## src/rtl/uart_frame_parser_pkg.sv

```systemverilog
// Shared types and helpers for the UART RX frame parser.
// Holds the parser state encoding, the default protocol bytes, and the
// helpers used for counter widths and saturating statistics.
package uart_frame_pkg;

    typedef enum logic [2:0] {
        HUNT,
        LEN,
        PAYLOAD,
        CHK,
        REPLY,
        EMIT
    } state_t;

    localparam int          DEF_MAX_LEN        = 16;
    localparam logic [7:0]  DEF_SYNC_BYTE      = 8'hA5;
    localparam logic [7:0]  DEF_ACK_BYTE       = 8'h06;
    localparam logic [7:0]  DEF_NAK_BYTE       = 8'h15;
    localparam int          DEF_TIMEOUT_CYCLES = 1440000;

    // Bits needed to index n items (0..n-1); never less than one bit.
    function automatic int cnt_width(input int n);
        cnt_width = (n > 1) ? $clog2(n) : 1;
    endfunction

    // Statistics counters stick at all-ones instead of wrapping.
    function automatic logic [15:0] sat_inc(input logic [15:0] v);
        sat_inc = (v == 16'hFFFF) ? v : v + 16'd1;
    endfunction

endpackage

```

## src/rtl/uart_frame_parser_if.sv

```systemverilog
// Byte-level handshakes around the frame parser: RX FIFO pop side,
// TX FIFO write side and the application payload stream.
// The master modport is the parser; slave is its environment.
interface uart_frame_parser_if;

    logic [7:0] rx_data;
    logic       rx_data_ready;
    logic       rx_accept;
    logic [7:0] tx_data;
    logic       tx_wren;
    logic       tx_fifo_full;
    logic [7:0] out_data;
    logic       out_valid;
    logic       out_last;
    logic       out_ready;

    modport master (
        input  rx_data, rx_data_ready, tx_fifo_full, out_ready,
        output rx_accept, tx_data, tx_wren, out_data, out_valid, out_last
    );

    modport slave (
        output rx_data, rx_data_ready, tx_fifo_full, out_ready,
        input  rx_accept, tx_data, tx_wren, out_data, out_valid, out_last
    );

endinterface

```

## src/rtl/uart_frame_parser_buffer.sv

```systemverilog
// Payload buffer for the frame parser: MAX_LEN bytes, one synchronous
// write port and one combinational read port addressed by the parser.
module uart_frame_buffer
    import uart_frame_pkg::*;
#(
    parameter int MAX_LEN = DEF_MAX_LEN,
    parameter int ADDR_W  = cnt_width(DEF_MAX_LEN)
) (
    input  logic              clk,
    input  logic              wr_en,
    input  logic [ADDR_W-1:0] wr_addr,
    input  logic [7:0]        wr_data,
    input  logic [ADDR_W-1:0] rd_addr,
    output logic [7:0]        rd_data
);

    logic [7:0] mem [MAX_LEN];

    // Store one payload byte per accepted pop.
    // NOTE: the array has no reset; it is only read after being written by the current frame.
    always_ff @(posedge clk) begin
        if (wr_en && (int'(wr_addr) < MAX_LEN)) begin
            mem[wr_addr] <= wr_data;
        end
    end

    assign rd_data = (int'(rd_addr) < MAX_LEN) ? mem[rd_addr] : 8'h00;

endmodule

```

## src/rtl/uart_frame_parser.sv

```systemverilog
// UART RX frame parser: pops SYNC, LEN, payload[LEN], CHK from the RX FIFO,
// answers ACK/NAK into the TX FIFO and streams good payloads downstream.
// Optional build macro PARSER_TIMEOUT_EN adds an inter-byte timeout that
// aborts a stalled frame back to HUNT without sending a reply.
module uart_frame_parser
    import uart_frame_pkg::*;
#(
    parameter int         MAX_LEN        = DEF_MAX_LEN,
    parameter logic [7:0] SYNC_BYTE      = DEF_SYNC_BYTE,
    parameter logic [7:0] ACK_BYTE       = DEF_ACK_BYTE,
    parameter logic [7:0] NAK_BYTE       = DEF_NAK_BYTE,
    parameter int         TIMEOUT_CYCLES = DEF_TIMEOUT_CYCLES
) (
    input  logic                sys_clk,
    input  logic                reset,
    uart_frame_parser_if.master bus,
    output logic [15:0]         frame_ok_count,
    output logic [15:0]         frame_err_count
);

    localparam int ADDR_W = cnt_width(MAX_LEN);

    state_t     state;
    logic [7:0] len;
    logic [7:0] chk;
    logic [7:0] idx;
    logic       pop_wait;
    logic       reply_ack;
    logic [7:0] buf_rd_data;

    logic       rx_state;
    logic       pop;
    logic       buf_we;
    logic       len_bad;

    // Bytes are only taken in the four receiving states, and never in the
    // cycle after a pop while the FIFO RAM read catches up.
    assign rx_state = (state == HUNT) || (state == LEN) ||
                      (state == PAYLOAD) || (state == CHK);
    assign pop      = rx_state && bus.rx_data_ready && !pop_wait;
    assign buf_we   = pop && (state == PAYLOAD);
    assign len_bad  = (bus.rx_data == 8'h00) || (bus.rx_data > 8'(MAX_LEN));

    uart_frame_buffer #(
        .MAX_LEN (MAX_LEN),
        .ADDR_W  (ADDR_W)
    ) u_buffer (
        .clk     (sys_clk),
        .wr_en   (buf_we),
        .wr_addr (idx[ADDR_W-1:0]),
        .wr_data (bus.rx_data),
        .rd_addr (idx[ADDR_W-1:0]),
        .rd_data (buf_rd_data)
    );

`ifdef PARSER_TIMEOUT_EN
    localparam int TO_W = cnt_width(TIMEOUT_CYCLES);
    logic [TO_W-1:0] to_cnt;
    logic            in_frame;

    assign in_frame = (state == LEN) || (state == PAYLOAD) || (state == CHK);
`endif

    // Parser FSM with registered handshake outputs and statistics.
    // NOTE: all state here uses non-blocking assignments so every register samples pre-edge values.
    always_ff @(posedge sys_clk or posedge reset) begin
        if (reset) begin
            state           <= HUNT;
            len             <= 8'h00;
            chk             <= 8'h00;
            idx             <= 8'h00;
            pop_wait        <= 1'b0;
            reply_ack       <= 1'b0;
            bus.rx_accept   <= 1'b0;
            bus.tx_data     <= 8'h00;
            bus.tx_wren     <= 1'b0;
            bus.out_data    <= 8'h00;
            bus.out_valid   <= 1'b0;
            bus.out_last    <= 1'b0;
            frame_ok_count  <= 16'h0000;
            frame_err_count <= 16'h0000;
`ifdef PARSER_TIMEOUT_EN
            to_cnt          <= '0;
`endif
        end else begin
            bus.rx_accept <= pop;
            pop_wait      <= pop;
            bus.tx_wren   <= 1'b0;

            case (state)
                HUNT: begin
                    if (pop && (bus.rx_data == SYNC_BYTE)) begin
                        state <= LEN;
                    end
                end

                LEN: begin
                    if (pop) begin
                        len <= bus.rx_data;
                        chk <= bus.rx_data;
                        idx <= 8'h00;
                        if (len_bad) begin
                            reply_ack       <= 1'b0;
                            frame_err_count <= sat_inc(frame_err_count);
                            state           <= REPLY;
                        end else begin
                            state <= PAYLOAD;
                        end
                    end
                end

                PAYLOAD: begin
                    if (pop) begin
                        chk <= chk ^ bus.rx_data;
                        idx <= idx + 8'd1;
                        if ((idx + 8'd1) == len) begin
                            state <= CHK;
                        end
                    end
                end

                CHK: begin
                    if (pop) begin
                        idx   <= 8'h00;
                        state <= REPLY;
                        if (bus.rx_data == chk) begin
                            reply_ack      <= 1'b1;
                            frame_ok_count <= sat_inc(frame_ok_count);
                        end else begin
                            reply_ack       <= 1'b0;
                            frame_err_count <= sat_inc(frame_err_count);
                        end
                    end
                end

                REPLY: begin
                    if (!bus.tx_fifo_full) begin
                        bus.tx_data <= reply_ack ? ACK_BYTE : NAK_BYTE;
                        bus.tx_wren <= 1'b1;
                        if (reply_ack) begin
                            // idx is 0 here, so the buffer read port already shows byte 0.
                            bus.out_data  <= buf_rd_data;
                            bus.out_valid <= 1'b1;
                            bus.out_last  <= (len == 8'd1);
                            idx           <= 8'd1;
                            state         <= EMIT;
                        end else begin
                            state <= HUNT;
                        end
                    end
                end

                EMIT: begin
                    if (bus.out_valid && bus.out_ready) begin
                        if (bus.out_last) begin
                            bus.out_valid <= 1'b0;
                            bus.out_last  <= 1'b0;
                            state         <= HUNT;
                        end else begin
                            bus.out_data <= buf_rd_data;
                            bus.out_last <= ((idx + 8'd1) == len);
                            idx          <= idx + 8'd1;
                        end
                    end
                end

                default: state <= HUNT;
            endcase

`ifdef PARSER_TIMEOUT_EN
            // Inter-byte timeout: placed after the case so an abort overrides it.
            if (!in_frame || pop) begin
                to_cnt <= '0;
            end else if (to_cnt == TO_W'(TIMEOUT_CYCLES - 1)) begin
                to_cnt          <= '0;
                state           <= HUNT;
                frame_err_count <= sat_inc(frame_err_count);
            end else begin
                to_cnt <= to_cnt + 1'b1;
            end
`endif
        end
    end

endmodule
```

## src/flat_wrapper.sv

```systemverilog
// flat-port wrapper written by rule: the top's interface ports become plain ports
module uart_frame_parser_flat import uart_frame_pkg::*;
#(
    parameter int         MAX_LEN        = DEF_MAX_LEN,
    parameter logic [7:0] SYNC_BYTE      = DEF_SYNC_BYTE,
    parameter logic [7:0] ACK_BYTE       = DEF_ACK_BYTE,
    parameter logic [7:0] NAK_BYTE       = DEF_NAK_BYTE,
    parameter int         TIMEOUT_CYCLES = DEF_TIMEOUT_CYCLES
)
  (sys_clk, reset, frame_ok_count, frame_err_count, bus_rx_data, bus_rx_data_ready, bus_tx_fifo_full, bus_out_ready, bus_rx_accept, bus_tx_data, bus_tx_wren, bus_out_data, bus_out_valid, bus_out_last);
  uart_frame_parser_if bus_i ();
  input  logic sys_clk;
  input  logic reset;
  output logic [15:0] frame_ok_count;
  output logic [15:0] frame_err_count;
  input wire logic [$bits(bus_i.rx_data)-1:0] bus_rx_data;
  input wire logic [$bits(bus_i.rx_data_ready)-1:0] bus_rx_data_ready;
  input wire logic [$bits(bus_i.tx_fifo_full)-1:0] bus_tx_fifo_full;
  input wire logic [$bits(bus_i.out_ready)-1:0] bus_out_ready;
  output wire logic [$bits(bus_i.rx_accept)-1:0] bus_rx_accept;
  output wire logic [$bits(bus_i.tx_data)-1:0] bus_tx_data;
  output wire logic [$bits(bus_i.tx_wren)-1:0] bus_tx_wren;
  output wire logic [$bits(bus_i.out_data)-1:0] bus_out_data;
  output wire logic [$bits(bus_i.out_valid)-1:0] bus_out_valid;
  output wire logic [$bits(bus_i.out_last)-1:0] bus_out_last;
  assign bus_i.rx_data = bus_rx_data;
  assign bus_i.rx_data_ready = bus_rx_data_ready;
  assign bus_i.tx_fifo_full = bus_tx_fifo_full;
  assign bus_i.out_ready = bus_out_ready;
  assign bus_rx_accept = bus_i.rx_accept;
  assign bus_tx_data = bus_i.tx_data;
  assign bus_tx_wren = bus_i.tx_wren;
  assign bus_out_data = bus_i.out_data;
  assign bus_out_valid = bus_i.out_valid;
  assign bus_out_last = bus_i.out_last;
  uart_frame_parser #(.MAX_LEN(MAX_LEN), .SYNC_BYTE(SYNC_BYTE), .ACK_BYTE(ACK_BYTE), .NAK_BYTE(NAK_BYTE), .TIMEOUT_CYCLES(TIMEOUT_CYCLES)) u_core (.sys_clk(sys_clk), .reset(reset), .bus(bus_i), .frame_ok_count(frame_ok_count), .frame_err_count(frame_err_count));
endmodule
```

## config.mk

```make
export PLATFORM = asap7
export DESIGN_NAME = uart_frame_parser_flat
export DESIGN_NICKNAME = d
export VERILOG_FILES = /design/src/rtl/uart_frame_parser_pkg.sv /design/src/rtl/uart_frame_parser_if.sv /design/src/rtl/uart_frame_parser_buffer.sv /design/src/rtl/uart_frame_parser.sv /design/src/flat_wrapper.sv
export SDC_FILE = /design/constraint.sdc
export NUM_CORES = 1
export LEC_CHECK = 0
export ABC_AREA = 1
export BUFFER_PORTS_ARGS = -buffer_cell BUFx2_ASAP7_75t_R
export CAP_MARGIN = 10
export CORE_ASPECT_RATIO = 1.2
export CORE_MARGIN = 2
export CORE_UTILIZATION = 50
export CORNER = WC
export CTS_CLUSTER_DIAMETER = 8
export DETAILED_ROUTE_END_ITERATION = 16
export GPL_TIMING_DRIVEN = 1
export PLACE_DENSITY = 0.7
export SLEW_MARGIN = 20
export SYNTH_ARGS = -nofsm -noshare
export SYNTH_HDL_FRONTEND = slang
export SYNTH_HIERARCHICAL = 1
export SYNTH_MINIMUM_KEEP_SIZE = 0
export SYNTH_SLANG_ARGS = --single-unit
```

## constraint.sdc

```tcl
# times in ps, capacitances in fF
create_clock -name sys_clk -period 715 [get_ports sys_clk]
set_input_delay 214.5 -clock sys_clk [delete_from_list [all_inputs] [get_ports sys_clk]]
set_output_delay 214.5 -clock sys_clk [all_outputs]
set_load 0.5 [all_outputs]
```

==> flow_metrics.py <==
metrics = {
    "routing": {
        "wl_per_cell_um": 2.052,
        "dr_total_vias": 10420,
        "wl_m3_mm": 1.617,
        "drt-pass1-iter-count": 4,
        "vias_per_cell": 6.833,
        "m2Wirelength_mm": 1.229,
        "wl_mm": 3.130,
        "wl_m4_um": 231,
        "drtIter0Drc": 212,
        "drc": 0,
        "ant_nets": 0,
    },
    "critical_path": {
        "critical_path_class": "reg -> reg",
        "worstPathMaxFanout": 25,
        "start_kind": "flip-flop",
        "crit_slowest_cell": "DFFASRHQNx1",
        "required_ps": 817,
        "cp_top_family": "buffers and inverters",
        "reg2reg_slack_ps": 143,
        "critPathBufInv": 3,
        "cp_common_cell": "AOI21x1",
        "cp_data_arrival_time_ps": 674,
        "setup.worst_path.end_class": "flip-flop",
        "cp_cell_sequence": "INVx3, INVx4, BUFx2, AOI21x1, AOI21x1, AOI21x1, NAND2x1, NAND2x2, NOR2x2, AOI21x1",
        "max_stage_delay_ps": 159,
    },
    "finish": {
        "drive_gt1_frac": 0.2498,
        "stdcell_area_um2": 184.9,
        "fin_nets": 1370,
        "fillCellCount": 1801,
        "diodes": 0,
        "final_core_util": 0.5474,
        "synthToLayoutAreaGrowth_pct": 7.122,
        "stdcell_count": 1525,
    },
    "power": {
        "combPwrFrac": 0.436,
        "power_mw": 1.272,
        "leakage_nw": 2050,
        "p_sw_frac": 0.3928,
        "power_frac_seq": 0.374,
        "ir_drop_uv": 2010,
        "p_per_area_nw_per_um2": 6879,
        "p_int_uw": 770.2,
        "p_sw_uw": 499.5,
        "p_clk_frac": 0.190,
    },
    "global_routing": {
        "grt_max_degree": 62,
        "grt-ovfl-total": 0,
        "grt_use_total": 0.07498,
        "grt_pass1_vias": 9799,
        "grt_pass1_wl_mm": 5.035,
    },
    "placed_design": {
        "io_buffers": 60,
        "placed_area_um2": 177.6,
        "dp.cells": 1477,
        "dp_hpwl_mm": 2.208,
        "routabilityCongestion": 0.5681,
        "preCtsSetupSlack_ps": 71.38,
    },
    "outcome": {
        "status": "complete, no violations",
    },
    "synthesis": {
        "synth.avg_cell_area_um2": 0.1384,
        "ys.flop_type": "DFFHQNx1",
        "ys_warn_count": 34,
        "netlist_area_um2": 172.6,
        "seq_area_frac_synth": 0.3810,
        "ys_types": 41,
        "ys_ff_latch": 203,
        "synthArstFlopShare": 0.3695,
        "syn-instance-count": 1247,
    },
    "floorplan": {
        "die_h_um": 24.35,
        "ios": 65,
        "start_util": 0.5111,
        "std_cell_rows": 74,
        "core-area_um2": 337.7,
        "fp.dieW_um": 20.96,
        "dieArea_um2": 510.4,
    },
    "clock_tree": {
        "clkLatencyLatePin_ps": 142,
        "htreeDepth": 1,
        "cts_sinks": 203,
        "clkTransAtPathRegs_ps": 23,
        "cts_resized": 0,
        "cts_setup_buffers": 0,
        "clockBufferDepth": 3,
        "cts_tree": "built",
        "cts_buffers": 26,
        "root_buffer": "BUFx4",
        "cts_hold_buffers": 0,
    },
    "timing": {
        "final.setup.worst_slack_ps": 143.0,
        "fin_setup_tns_ps": 0,
        "rsz0062_at_grt": "false",
        "timing_worst_slew_pin_value_ps": 238.7,
        "hold_viol": 0,
        "min_period_over_period": 0.8000,
        "fmax_ghz": 1.748,
        "whs_ps": 75.82,
        "setup_viol": 0,
        "slew_viol_final": 0,
        "skew_ps": 10.85,
        "min_period_ps": 572.0,
        "relSlewSlack": 0.2540,
    },
    "flow_run": {
        "cap_violations": 0,
    },
    "min_path": {
        "worst_hold_path_type": "reg -> reg",
    },
}
## final cells by class
cell class              count  area [um2]  area share
multi-input cells         863       92.87      0.5024
flip-flops and latches    203       65.76      0.3557
clock buffers              47       7.159     0.03872
repair buffers             83       6.328     0.03423
inverters                 101       4.913     0.02658
well taps                 148       4.316     0.02334
tie cells                  79       3.455     0.01869
clock inverters             1     0.07290   0.0003943
## logic make-up after synthesis
logic type	synth area share
simple gates	0.2589
compound gates	0.2354
flops	0.3810
buf+inv	0.08034
xor+xnor	0.04385
other cells	0.0005069
## flip-flops by register name, summed over array words and instances, names as in the netlist, 3 cells and up
signal	cells
u_core/len	8
u_core/bus.tx_data	3
u_core/idx	8
u_core/frame_ok_count	16
u_core/frame_err_count	16
u_core/state	3
u_core/chk	8
u_core/u_buffer/mem	128
u_core/bus.out_data	8
## synthesized netlist by cell type, types with 2 or more instances
cell	instances	area share
NAND2x1	235	0.12
OAI21x1	151	0.10
DFFHQNx1	128	0.22
AOI21x1	105	0.071
INVx1	85	0.022
NOR2x1	83	0.042
DFFASRHQNx1	75	0.16
AO21x1	52	0.026
OA21x2	47	0.028
NAND2x2	44	0.037
XOR2x2	40	0.037
BUFx2	31	0.013
AND2x2	28	0.014
BUFx6f	23	0.019
BUFx3	13	0.0066
AND2x4	11	0.0093
AND3x1	11	0.0056
BUFx12f	7	0.011
INVx2	7	0.0024
NOR2x2	7	0.0059
OR3x1	7	0.0035
INVx3	6	0.0025
NOR3x1	6	0.0056
OAI22x1	6	0.0051
AND3x4	5	0.0059
AND4x1	5	0.0030
XNOR2x2	5	0.0046
AO21x2	3	0.0018
BUFx4f	3	0.0020
INVx4	3	0.0015
NAND3x1	3	0.0028
OR4x1	2	0.0012
XNOR2x1	2	0.0020
## worst paths after layout
check                                      startpoint                    endpoint  cells past startpoint
setup reg to reg                        u_core/idx[0]      u_core/bus.out_data[7]                     10
hold / removal             u_core/u_buffer/mem[10][6]  u_core/u_buffer/mem[10][6]                      1
max in group asynchronous                       reset   u_core/frame_err_count[3]                      3
setup / recovery                        u_core/idx[0]      u_core/bus.out_data[7]                     10
hold reg to reg            u_core/u_buffer/mem[10][6]  u_core/u_buffer/mem[10][6]                      1
min in group asynchronous                       reset    u_core/frame_ok_count[6]                      2
## power by group through the flow
stage	Clock, mW	Combinational (mW)	Sequential, mW
finish	0.242	0.554	0.476
global route	0.254	0.586	0.483
CTS	0.245	0.558	0.477
detailed placement	0	0.557	0.484
global placement	0	0.552	0.484
floorplan	0	0.520	0.471
## layout by cell type (no fill, tap or decap), types with 2 or more instances in the layout
| master | synthesis | layout |
|---|---|---|
| NAND2x2 | 44 | 44 |
| NAND3x1 | 3 | 3 |
| XOR2x2 | 40 | 40 |
| OR4x1 | 2 | 2 |
| AO21x1 | 52 | 52 |
| AND4x1 | 5 | 5 |
| NOR2x2 | 7 | 7 |
| INVx1 | 85 | 82 |
| AND2x4 | 11 | 11 |
| XNOR2x1 | 2 | 2 |
| OR3x1 | 7 | 7 |
| DFFASRHQNx1 | 75 | 75 |
| OA21x2 | 47 | 47 |
| AOI21x1 | 105 | 105 |
| TIEHIx1 | 1 | 75 |
| NOR3x1 | 6 | 6 |
| BUFx3 | 13 | 3 |
| TIELOx1 | 1 | 4 |
| BUFx5 | 0 | 2 |
| DFFHQNx1 | 128 | 128 |
| AND3x1 | 11 | 11 |
| BUFx8 | 0 | 29 |
| BUFx4 | 1 | 4 |
| BUFx2 | 31 | 81 |
| NAND2x1 | 235 | 235 |
| BUFx4f | 3 | 6 |
| AND2x2 | 28 | 28 |
| AND3x4 | 5 | 5 |
| AO21x2 | 3 | 3 |
| INVx3 | 6 | 10 |
| OAI22x1 | 6 | 6 |
| INVx2 | 7 | 7 |
| BUFx10 | 0 | 3 |
| INVx4 | 3 | 3 |
| OAI21x1 | 151 | 151 |
| BUFx6f | 23 | 2 |
| XNOR2x2 | 5 | 5 |
| NOR2x1 | 83 | 83 |
## metal layers
metal | GRT usage | share of wire
M7 | 0 | 0
M6 | 0 | 0
M5 | 0.01257 | 0.017
M4 | 0.02205 | 0.074
M3 | 0.1611 | 0.52
M2 | 0.1665 | 0.39
## worst reg2reg max path, stage by stage, from the launching register on
cell and delay, ps:
DFFASRHQNx1 159, INVx3 38, INVx4 46, BUFx2 93, AOI21x1 35, AOI21x1 20
AOI21x1 36, NAND2x1 33, NAND2x2 28, NOR2x2 21, AOI21x1 24
Note: power is estimated with default switching activity, not from simulation.
